File: src/rtl/matmul_result_reader_pkg.sv
`default_nettype none
// ============================================================================
//  Module      : matmul_result_reader_pkg
//  Description : Definitions shared by the systolic multiplier, the operand
//                loader and the result reader:
//                  - 2-bit FSM state encoding
//                  - MAX_DIM derivation from the operand and bus widths
//                  - slot index of element (row, col) in a flattened matrix
//  Revision    : 1.0 - initial release
// ============================================================================
package matmul_result_reader_pkg;

    // Width of the row/col dimension fields and index outputs.
    localparam int DIM_W = 2;

    typedef enum logic [1:0] {
        ST_IDLE   = 2'd0,
        ST_STREAM = 2'd1,
        ST_DONE   = 2'd2
    } rd_state_e;

    // Largest matrix dimension the datapath supports.
    function automatic int max_dim_f(input int bus_width, input int data_width);
        return bus_width / data_width;
    endfunction

    // Matrices are flattened column by column: slot = col * MAX_DIM + row.
    function automatic int slot_idx(input logic [DIM_W-1:0] row,
                                    input logic [DIM_W-1:0] col,
                                    input int               max_dim);
        return int'(col) * max_dim + int'(row);
    endfunction

endpackage : matmul_result_reader_pkg
`default_nettype wire

File: src/rtl/matmul_result_reader_if.sv
`default_nettype none
// ============================================================================
//  Module      : matmul_result_reader_if
//  Description : Valid/ready element stream from the result reader toward
//                the bus / register-file side.
//                  master : result reader (drives valid, data and tags)
//                  slave  : consumer (drives ready)
//                Signals: rd_valid_o, rd_ready_i, rd_data_o[BUS_WIDTH],
//                         rd_row_o[2], rd_col_o[2], rd_ovf_o, rd_last_o
//  Revision    : 1.0 - initial release
// ============================================================================
interface matmul_result_reader_if #(
    parameter int BUS_WIDTH = 16
) ();
    import matmul_result_reader_pkg::*;

    logic                 rd_valid_o;
    logic                 rd_ready_i;
    logic [BUS_WIDTH-1:0] rd_data_o;
    logic [DIM_W-1:0]     rd_row_o;
    logic [DIM_W-1:0]     rd_col_o;
    logic                 rd_ovf_o;
    logic                 rd_last_o;

    modport master (
        output rd_valid_o, rd_data_o, rd_row_o, rd_col_o, rd_ovf_o, rd_last_o,
        input  rd_ready_i
    );

    modport slave (
        input  rd_valid_o, rd_data_o, rd_row_o, rd_col_o, rd_ovf_o, rd_last_o,
        output rd_ready_i
    );

endinterface : matmul_result_reader_if
`default_nettype wire

File: src/rtl/matmul_rd_index_counter.sv
`default_nettype none
// ============================================================================
//  Module      : matmul_rd_index_counter
//  Description : Row/col walker for the result readout. Latches and clamps
//                the dimensions on load, steps on advance, and exposes the
//                index pair (and its "last" flag) that will be current after
//                the next clock edge, so the caller can register outputs for
//                the upcoming element in the same cycle.
//  Macro       : MATMUL_RD_COL_MAJOR_EN - column-major traversal when
//                defined, row-major otherwise.
//  Ports       : clk_i, rst_ni (sync, active-low)
//                load_i      - capture dims, restart at (0,0)
//                advance_i   - step to the next element
//                n_dim_i, m_dim_i - rows-1 / cols-1 (unclamped)
//                nxt_row_o, nxt_col_o, nxt_last_o - post-edge index state
//  Revision    : 1.0 - initial release
// ============================================================================
module matmul_rd_index_counter
    import matmul_result_reader_pkg::*;
#(
    parameter int MAX_DIM = 2
) (
    input  logic             clk_i,
    input  logic             rst_ni,
    input  logic             load_i,
    input  logic             advance_i,
    input  logic [DIM_W-1:0] n_dim_i,
    input  logic [DIM_W-1:0] m_dim_i,
    output logic [DIM_W-1:0] nxt_row_o,
    output logic [DIM_W-1:0] nxt_col_o,
    output logic             nxt_last_o
);

    localparam logic [DIM_W-1:0] c_DIM_MAX = DIM_W'(MAX_DIM - 1);

    logic [DIM_W-1:0] r_row, r_col, r_n_lat, r_m_lat;
    logic [DIM_W-1:0] w_row_nxt, w_col_nxt, w_n_nxt, w_m_nxt;

    function automatic logic [DIM_W-1:0] clamp_dim(input logic [DIM_W-1:0] d);
        return (d > c_DIM_MAX) ? c_DIM_MAX : d;
    endfunction

    always_comb begin
        w_row_nxt = r_row;
        w_col_nxt = r_col;
        w_n_nxt   = r_n_lat;
        w_m_nxt   = r_m_lat;
        if (load_i) begin
            w_n_nxt   = clamp_dim(n_dim_i);
            w_m_nxt   = clamp_dim(m_dim_i);
            w_row_nxt = '0;
            w_col_nxt = '0;
        end else if (advance_i) begin
`ifdef MATMUL_RD_COL_MAJOR_EN
            if (r_row < r_n_lat) begin
                w_row_nxt = r_row + 1'b1;
            end else begin
                w_row_nxt = '0;
                w_col_nxt = r_col + 1'b1;
            end
`else
            if (r_col < r_m_lat) begin
                w_col_nxt = r_col + 1'b1;
            end else begin
                w_col_nxt = '0;
                w_row_nxt = r_row + 1'b1;
            end
`endif
        end
    end

    always_ff @(posedge clk_i) begin
        if (!rst_ni) begin
            r_row   <= '0;
            r_col   <= '0;
            r_n_lat <= '0;
            r_m_lat <= '0;
        end else begin
            r_row   <= w_row_nxt;
            r_col   <= w_col_nxt;
            r_n_lat <= w_n_nxt;
            r_m_lat <= w_m_nxt;
        end
    end

    assign nxt_row_o  = w_row_nxt;
    assign nxt_col_o  = w_col_nxt;
    assign nxt_last_o = (w_row_nxt == w_n_nxt) && (w_col_nxt == w_m_nxt);

endmodule : matmul_rd_index_counter
`default_nettype wire

File: src/rtl/matmul_result_reader.sv
`default_nettype none
// ============================================================================
//  Module      : matmul_result_reader
//  Description : Snapshots the multiplier result matrix and overflow flags on
//                the rising edge of finish_mul_i, then streams the valid
//                (n+1) x (m+1) elements one per handshake. The multiplier is
//                free as soon as the snapshot is taken.
//  Macro       : MATMUL_RD_COL_MAJOR_EN - column-major readout order.
//  Ports       : clk_i, rst_ni (sync, active-low)
//                finish_mul_i, n_dim_i, m_dim_i, c_matrix_i, flags_i - from
//                the multiplier
//                rd_if (master) - element stream (valid/ready + tags)
//                busy_o  - snapshot held or stream in progress
//                done_o  - one-cycle pulse after the last element is taken
//  Revision    : 1.0 - initial release
// ============================================================================
module matmul_result_reader
    import matmul_result_reader_pkg::*;
#(
    parameter int DATA_WIDTH = 8,
    parameter int BUS_WIDTH  = 16
) (
    input  logic                                           clk_i,
    input  logic                                           rst_ni,
    input  logic                                           finish_mul_i,
    input  logic [DIM_W-1:0]                               n_dim_i,
    input  logic [DIM_W-1:0]                               m_dim_i,
    input  logic [max_dim_f(BUS_WIDTH, DATA_WIDTH)**2*BUS_WIDTH-1:0] c_matrix_i,
    input  logic [max_dim_f(BUS_WIDTH, DATA_WIDTH)**2-1:0]           flags_i,
    matmul_result_reader_if.master                         rd_if,
    output logic                                           busy_o,
    output logic                                           done_o
);

    localparam int MAX_DIM  = max_dim_f(BUS_WIDTH, DATA_WIDTH);
    localparam int c_NUM_EL = MAX_DIM * MAX_DIM;
    localparam int c_SLOT_W = (c_NUM_EL > 1) ? $clog2(c_NUM_EL) : 1;

    rd_state_e                     r_state;
    logic                          r_finish_d;
    logic [c_NUM_EL*BUS_WIDTH-1:0] r_snap_mat;
    logic [c_NUM_EL-1:0]           r_snap_flags;
    logic                          r_valid, r_ovf, r_last, r_busy, r_done;
    logic [BUS_WIDTH-1:0]          r_data;
    logic [DIM_W-1:0]              r_row, r_col;

    logic                 w_trigger, w_load, w_advance, w_present;
    logic [DIM_W-1:0]     w_nxt_row, w_nxt_col;
    logic                 w_nxt_last;
    logic [c_SLOT_W-1:0]  w_slot;
    logic [BUS_WIDTH-1:0] w_elem [c_NUM_EL];

    for (genvar g = 0; g < c_NUM_EL; g++) begin : g_elem
        assign w_elem[g] = r_snap_mat[g*BUS_WIDTH +: BUS_WIDTH];
    end

    assign w_trigger = finish_mul_i && !r_finish_d;
    assign w_load    = (r_state == ST_IDLE) && w_trigger;
    // Advance only on a non-final handshake; the final one leaves the stream.
    assign w_advance = (r_state == ST_STREAM) && r_valid && rd_if.rd_ready_i && !r_last;
    // Load the output registers for the first element (one cycle after the
    // snapshot) and after every non-final handshake.
    assign w_present = ((r_state == ST_STREAM) && !r_valid) || w_advance;
    assign w_slot    = c_SLOT_W'(slot_idx(w_nxt_row, w_nxt_col, MAX_DIM));

    matmul_rd_index_counter #(
        .MAX_DIM (MAX_DIM)
    ) u_index_counter (
        .clk_i      (clk_i),
        .rst_ni     (rst_ni),
        .load_i     (w_load),
        .advance_i  (w_advance),
        .n_dim_i    (n_dim_i),
        .m_dim_i    (m_dim_i),
        .nxt_row_o  (w_nxt_row),
        .nxt_col_o  (w_nxt_col),
        .nxt_last_o (w_nxt_last)
    );

    always_ff @(posedge clk_i) begin
        if (!rst_ni) begin
            r_state      <= ST_IDLE;
            r_finish_d   <= 1'b0;
            r_snap_mat   <= '0;
            r_snap_flags <= '0;
            r_valid      <= 1'b0;
            r_data       <= '0;
            r_row        <= '0;
            r_col        <= '0;
            r_ovf        <= 1'b0;
            r_last       <= 1'b0;
            r_busy       <= 1'b0;
            r_done       <= 1'b0;
        end else begin
            r_finish_d <= finish_mul_i;

            if (w_present) begin
                r_data <= w_elem[w_slot];
                r_ovf  <= r_snap_flags[w_slot];
                r_row  <= w_nxt_row;
                r_col  <= w_nxt_col;
                r_last <= w_nxt_last;
            end

            case (r_state)
                ST_IDLE: begin
                    if (w_trigger) begin
                        r_snap_mat   <= c_matrix_i;
                        r_snap_flags <= flags_i;
                        r_busy       <= 1'b1;
                        r_state      <= ST_STREAM;
                    end
                end
                ST_STREAM: begin
                    if (!r_valid) begin
                        r_valid <= 1'b1;
                    end else if (rd_if.rd_ready_i && r_last) begin
                        r_valid <= 1'b0;
                        r_last  <= 1'b0;
                        r_done  <= 1'b1;
                        r_state <= ST_DONE;
                    end
                end
                ST_DONE: begin
                    r_done  <= 1'b0;
                    r_busy  <= 1'b0;
                    r_state <= ST_IDLE;
                end
                default: r_state <= ST_IDLE;
            endcase
        end
    end

    assign rd_if.rd_valid_o = r_valid;
    assign rd_if.rd_data_o  = r_data;
    assign rd_if.rd_row_o   = r_row;
    assign rd_if.rd_col_o   = r_col;
    assign rd_if.rd_ovf_o   = r_ovf;
    assign rd_if.rd_last_o  = r_last;
    assign busy_o           = r_busy;
    assign done_o           = r_done;

endmodule : matmul_result_reader
`default_nettype wire

File: src/flat_wrapper.sv
// flat-port wrapper written by rule: the top's interface ports become plain ports
module matmul_result_reader_flat import matmul_result_reader_pkg::*;
#(
    parameter int DATA_WIDTH = 8,
    parameter int BUS_WIDTH  = 16
)
  (clk_i, rst_ni, finish_mul_i, n_dim_i, m_dim_i, c_matrix_i, flags_i, busy_o, done_o, rd_if_rd_valid_o, rd_if_rd_data_o, rd_if_rd_row_o, rd_if_rd_col_o, rd_if_rd_ovf_o, rd_if_rd_last_o, rd_if_rd_ready_i);
  matmul_result_reader_if #(.BUS_WIDTH(BUS_WIDTH)) rd_if_i ();
  input  logic clk_i;
  input  logic rst_ni;
  input  logic finish_mul_i;
  input  logic [DIM_W-1:0] n_dim_i;
  input  logic [DIM_W-1:0] m_dim_i;
  input  logic [max_dim_f(BUS_WIDTH, DATA_WIDTH)**2*BUS_WIDTH-1:0] c_matrix_i;
  input  logic [max_dim_f(BUS_WIDTH, DATA_WIDTH)**2-1:0] flags_i;
  output logic busy_o;
  output logic done_o;
  output wire logic [$bits(rd_if_i.rd_valid_o)-1:0] rd_if_rd_valid_o;
  output wire logic [$bits(rd_if_i.rd_data_o)-1:0] rd_if_rd_data_o;
  output wire logic [$bits(rd_if_i.rd_row_o)-1:0] rd_if_rd_row_o;
  output wire logic [$bits(rd_if_i.rd_col_o)-1:0] rd_if_rd_col_o;
  output wire logic [$bits(rd_if_i.rd_ovf_o)-1:0] rd_if_rd_ovf_o;
  output wire logic [$bits(rd_if_i.rd_last_o)-1:0] rd_if_rd_last_o;
  input wire logic [$bits(rd_if_i.rd_ready_i)-1:0] rd_if_rd_ready_i;
  assign rd_if_rd_valid_o = rd_if_i.rd_valid_o;
  assign rd_if_rd_data_o = rd_if_i.rd_data_o;
  assign rd_if_rd_row_o = rd_if_i.rd_row_o;
  assign rd_if_rd_col_o = rd_if_i.rd_col_o;
  assign rd_if_rd_ovf_o = rd_if_i.rd_ovf_o;
  assign rd_if_rd_last_o = rd_if_i.rd_last_o;
  assign rd_if_i.rd_ready_i = rd_if_rd_ready_i;
  matmul_result_reader #(.DATA_WIDTH(DATA_WIDTH), .BUS_WIDTH(BUS_WIDTH)) u_core (.clk_i(clk_i), .rst_ni(rst_ni), .finish_mul_i(finish_mul_i), .n_dim_i(n_dim_i), .m_dim_i(m_dim_i), .c_matrix_i(c_matrix_i), .flags_i(flags_i), .rd_if(rd_if_i), .busy_o(busy_o), .done_o(done_o));
endmodule
File: config.mk
export PLATFORM = ihp-sg13g2
export DESIGN_NAME = matmul_result_reader_flat
export DESIGN_NICKNAME = d
export VERILOG_FILES = /design/src/rtl/matmul_result_reader_pkg.sv /design/src/rtl/matmul_result_reader_if.sv /design/src/rtl/matmul_rd_index_counter.sv /design/src/rtl/matmul_result_reader.sv /design/src/flat_wrapper.sv
export SDC_FILE = /design/constraint.sdc
export NUM_CORES = 1
export LEC_CHECK = 0
export BUFFER_PORTS_ARGS = -buffer_cell sg13g2_buf_2
export CORE_ASPECT_RATIO = 0.7
export CORE_MARGIN = 17
export CORE_UTILIZATION = 60
export CTS_CLUSTER_SIZE = 4
export DETAILED_ROUTE_END_ITERATION = 8
export PLACE_DENSITY = 0.89
export SYNTH_ARGS = -nofsm -noshare
export SYNTH_HDL_FRONTEND = slang
export SYNTH_SLANG_ARGS = --single-unit
File: constraint.sdc
create_clock -name clk_i -period 2.2 [get_ports clk_i]
set_input_delay 0.22 -clock clk_i [delete_from_list [all_inputs] [get_ports clk_i]]
set_output_delay 0.22 -clock clk_i [all_outputs]
set_load 0.02 [all_outputs]
==> results.toml <==
[clock_network]
cts_tree = "built"
htreeDepth = 4
cts-buffers-inserted = 17
ctsResizeCount = 0
root_buffer = "buf_8"
cts.sinks = 104
cts_buffer_depth = 2
clk_latency_ps = 300
clkTransAtPathRegs_ps = 30
cts_setup_buffers = 0
ctsHoldBuffers = 0

[synth]
yosys.area.top_type = "dfrbpq_1"
yosysSeqAreaShare_pct = 54.85
dominantRegCellSynth = "dfrbpq_1"
yosys_register_bits = 104
syn-mean-instance-area_um2 = 17.62
synthTopCellsByArea = "dfrbpq_1, nand2_1, a21oi_1"
yosys.area_share.simple_pct = 20.04
syn_area_um2 = 9288
synth-xor-area-share_pct = 0.6251
yosys_warnings = 1
synth_comb_area_leader = "simple AND/OR/NAND/NOR gates"
muxShareOfSynthArea_pct = 5.118
yosys.area.top_type_share_pct = 54.85
synth_cell_types = 33
synthCells = 527
synth_compound_area_share_pct = 13.11

[sta]
slew_headroom_pct = 83.21
fin_skew_ps = 14.58
setup-violations-final = 0
rsz0062_at_grt = "false"
timing.final.crit_share_pct = 81.89
period_minus_slack_ps = 1802
slew_violations = 0
drv_fanout = 1
timing.fmax_ghz = 0.5550
hold_viol = 0
setup_tns_ps = 0
worst_slew_pin_slew_ps = 420.9

[route]
vias = 4315
first_pass_iters = 4
antenna_left = 0
route.metal3.wl_mm = 8.669
dr.first_iter.drc_count = 392
viasPerCell = 5.655
wl_metal4_mm = 1.004
wl_mm = 19.49
wl_per_cell_um = 25.54
drc = 0
wl_metal2_mm = 9.796

[power_and_ir_drop]
power_density_nw_per_um2 = 399.8
p_leak_nw = 295.5
ir_drop_uv = 5882

[setup_path]
cp_max_fo = 8
cp_slowest_cell = "mux4_1"
critical_path.max_stage_delay_ps = 300
arrival_ps = 1980
startpoint_type = "flip-flop"
path_class = "flip-flop to flip-flop"
timing.rr.start = "u_core.rd_if.rd_valid_o"
crit_path_end_kind = "flip-flop"
critPathLaunch = "u_core.rd_if.rd_valid_o"
required_ps = 2380
crit_chain = "nand3b_1, or2_1, a22oi_1, nand4_1, nand2_2, buf_2, mux4_1, a21o_1"

[grt]
antenna_found_initial = 0
track_usage_pct = 10.43
overflow = 0
grt_pass1_vias = 4545
grt_max_degree = 17
grt_pass1_wl_mm = 30.22

[final_layout]
areaGrowthSynthToFinish_pct = 25.16
fin_cells = 763
drive_above_1_share_pct = 15.99
layout_commonest_cell = "nand2_1"
diodes = 0
final_cell_mix = "nand2_1, dfrbpq_1, tiehi"
final_nets = 833

[flow_run]
max_cap_violations = 0

[place]
portBuffers = 100
gp_congestion = 0.5095
dp_hpwl_mm = 15.28
dp_cells = 738

[outcome]
violations = "max-fanout violations"
status = "finished, violations left"

[floorplan]
nWellTaps = 0
io_pins = 101
dieHeight_um = 138.1
dieArea_um2 = 25230
core_area_um2 = 15140
rows = 27
start_util_pct = 61.36
die_w_um = 182.7

[min_path]
hold_start = "c_matrix_i[17]"
hold_path.class = "primary input to flip-flop"
layout make-up:
| type | count | area, um^2 |
|---|---|---|
| repair buffers | 153 | 1294 |
| flip-flops and latches | 104 | 5095 |
| fillers | 622 | 3513 |
| clock inverters | 8 | 43.55 |
| tie cells | 104 | 754.8 |
| multi-input cells | 363 | 3612 |
| clock buffers | 17 | 749.3 |
| inverters | 14 | 76.20 |
worst max-delay path, delay by kind of cell, from the launching register on:
kind | cells | cell delay, ps
AO/OA/AOI/OAI | 2 | 260
flip-flops | 1 | 220
AND/OR/NAND/NOR | 4 | 670
buffers and inverters | 1 | 250
multiplexers | 1 | 300
through the flow:
step / power [mW] / util [%] / hold slack [ps] / setup slack, ps / cell area (um^2)
3_5_place_dp: 3.010 / 71.56 / 279.5 / 388.6 / 10830
4_1_cts: 4.658 / 76.79 / 78.46 / 421.8 / 11620
2_1_floorplan: 2.891 / - / 269.5 / 603.5 / 10040
5_1_grt: 4.774 / 76.79 / 78.25 / 293.3 / 11620
3_3_place_gp: 2.995 / 71.56 / 279.2 / 450.1 / 10830
6_report: 4.647 / 76.79 / 92.26 / 398.3 / 11620
final timing paths:
path | end | slack [ps] | depth (start not counted)
worst max-delay path | u_core.rd_if.rd_data_o[1] | 400 | 8
worst min-delay path | u_core.r_snap_mat[17] | 90 | 3
worst max register to register | u_core.rd_if.rd_data_o[1] | 400 | 8
worst min register to register | u_core.u_index_counter.r_n_lat[1] | 290 | 1
flip-flops by register name (all words and copies together) (netlist names):
register                        count
u_core.busy_o                       1
u_core.r_snap_mat                  64
u_core.u_index_counter.r_col        2
u_core.rd_if.rd_last_o              1
u_core.r_snap_flags                 4
u_core.rd_if.rd_ovf_o               1
u_core.r_finish_d                   1
u_core.rd_if.rd_col_o               2
u_core.rd_if.rd_data_o             16
u_core.u_index_counter.r_m_lat      2
u_core.done_o                       1
u_core.rd_if.rd_row_o               2
u_core.u_index_counter.r_row        2
u_core.u_index_counter.r_n_lat      2
u_core.r_state                      2
u_core.rd_if.rd_valid_o             1
Yosys cell counts (9+ instances only):
master	n
dfrbpq_1	104
nand2_1	146
mux4_1	12
a21oi_1	88
and3_1	23
nor2_1	9
o21ai_1	16
inv_1	14
buf_1	35
a21o_1	13
nor3_1	10
and2_1	12
metal layers:
layer	GRT usage [%]	vias up	share of wire (%)
Metal3	16.56	136	44
Metal5	0	-	0.087
Metal1	-	2247	-
Metal2	26.02	1930	50
Metal4	0.2309	2	5.2
cell families (layout without fill, tap and decap cells):
kind of cell	count (synthesis)	count (layout)
mux	13	13
other cells	1	104
simple gates	221	221
buf+inv	59	192
xor+xnor	4	4
compound gates	125	125
flops	104	104
power by group:
part           switching (mW)  internal [mW]  total [mW]
logic                   0.179          0.115       0.294
registers              0.0342           2.67        2.70
clock network           0.551           1.10        1.65
total                   0.764           3.88        4.65
No activity file was read; power rests on OpenSTA's default activity.
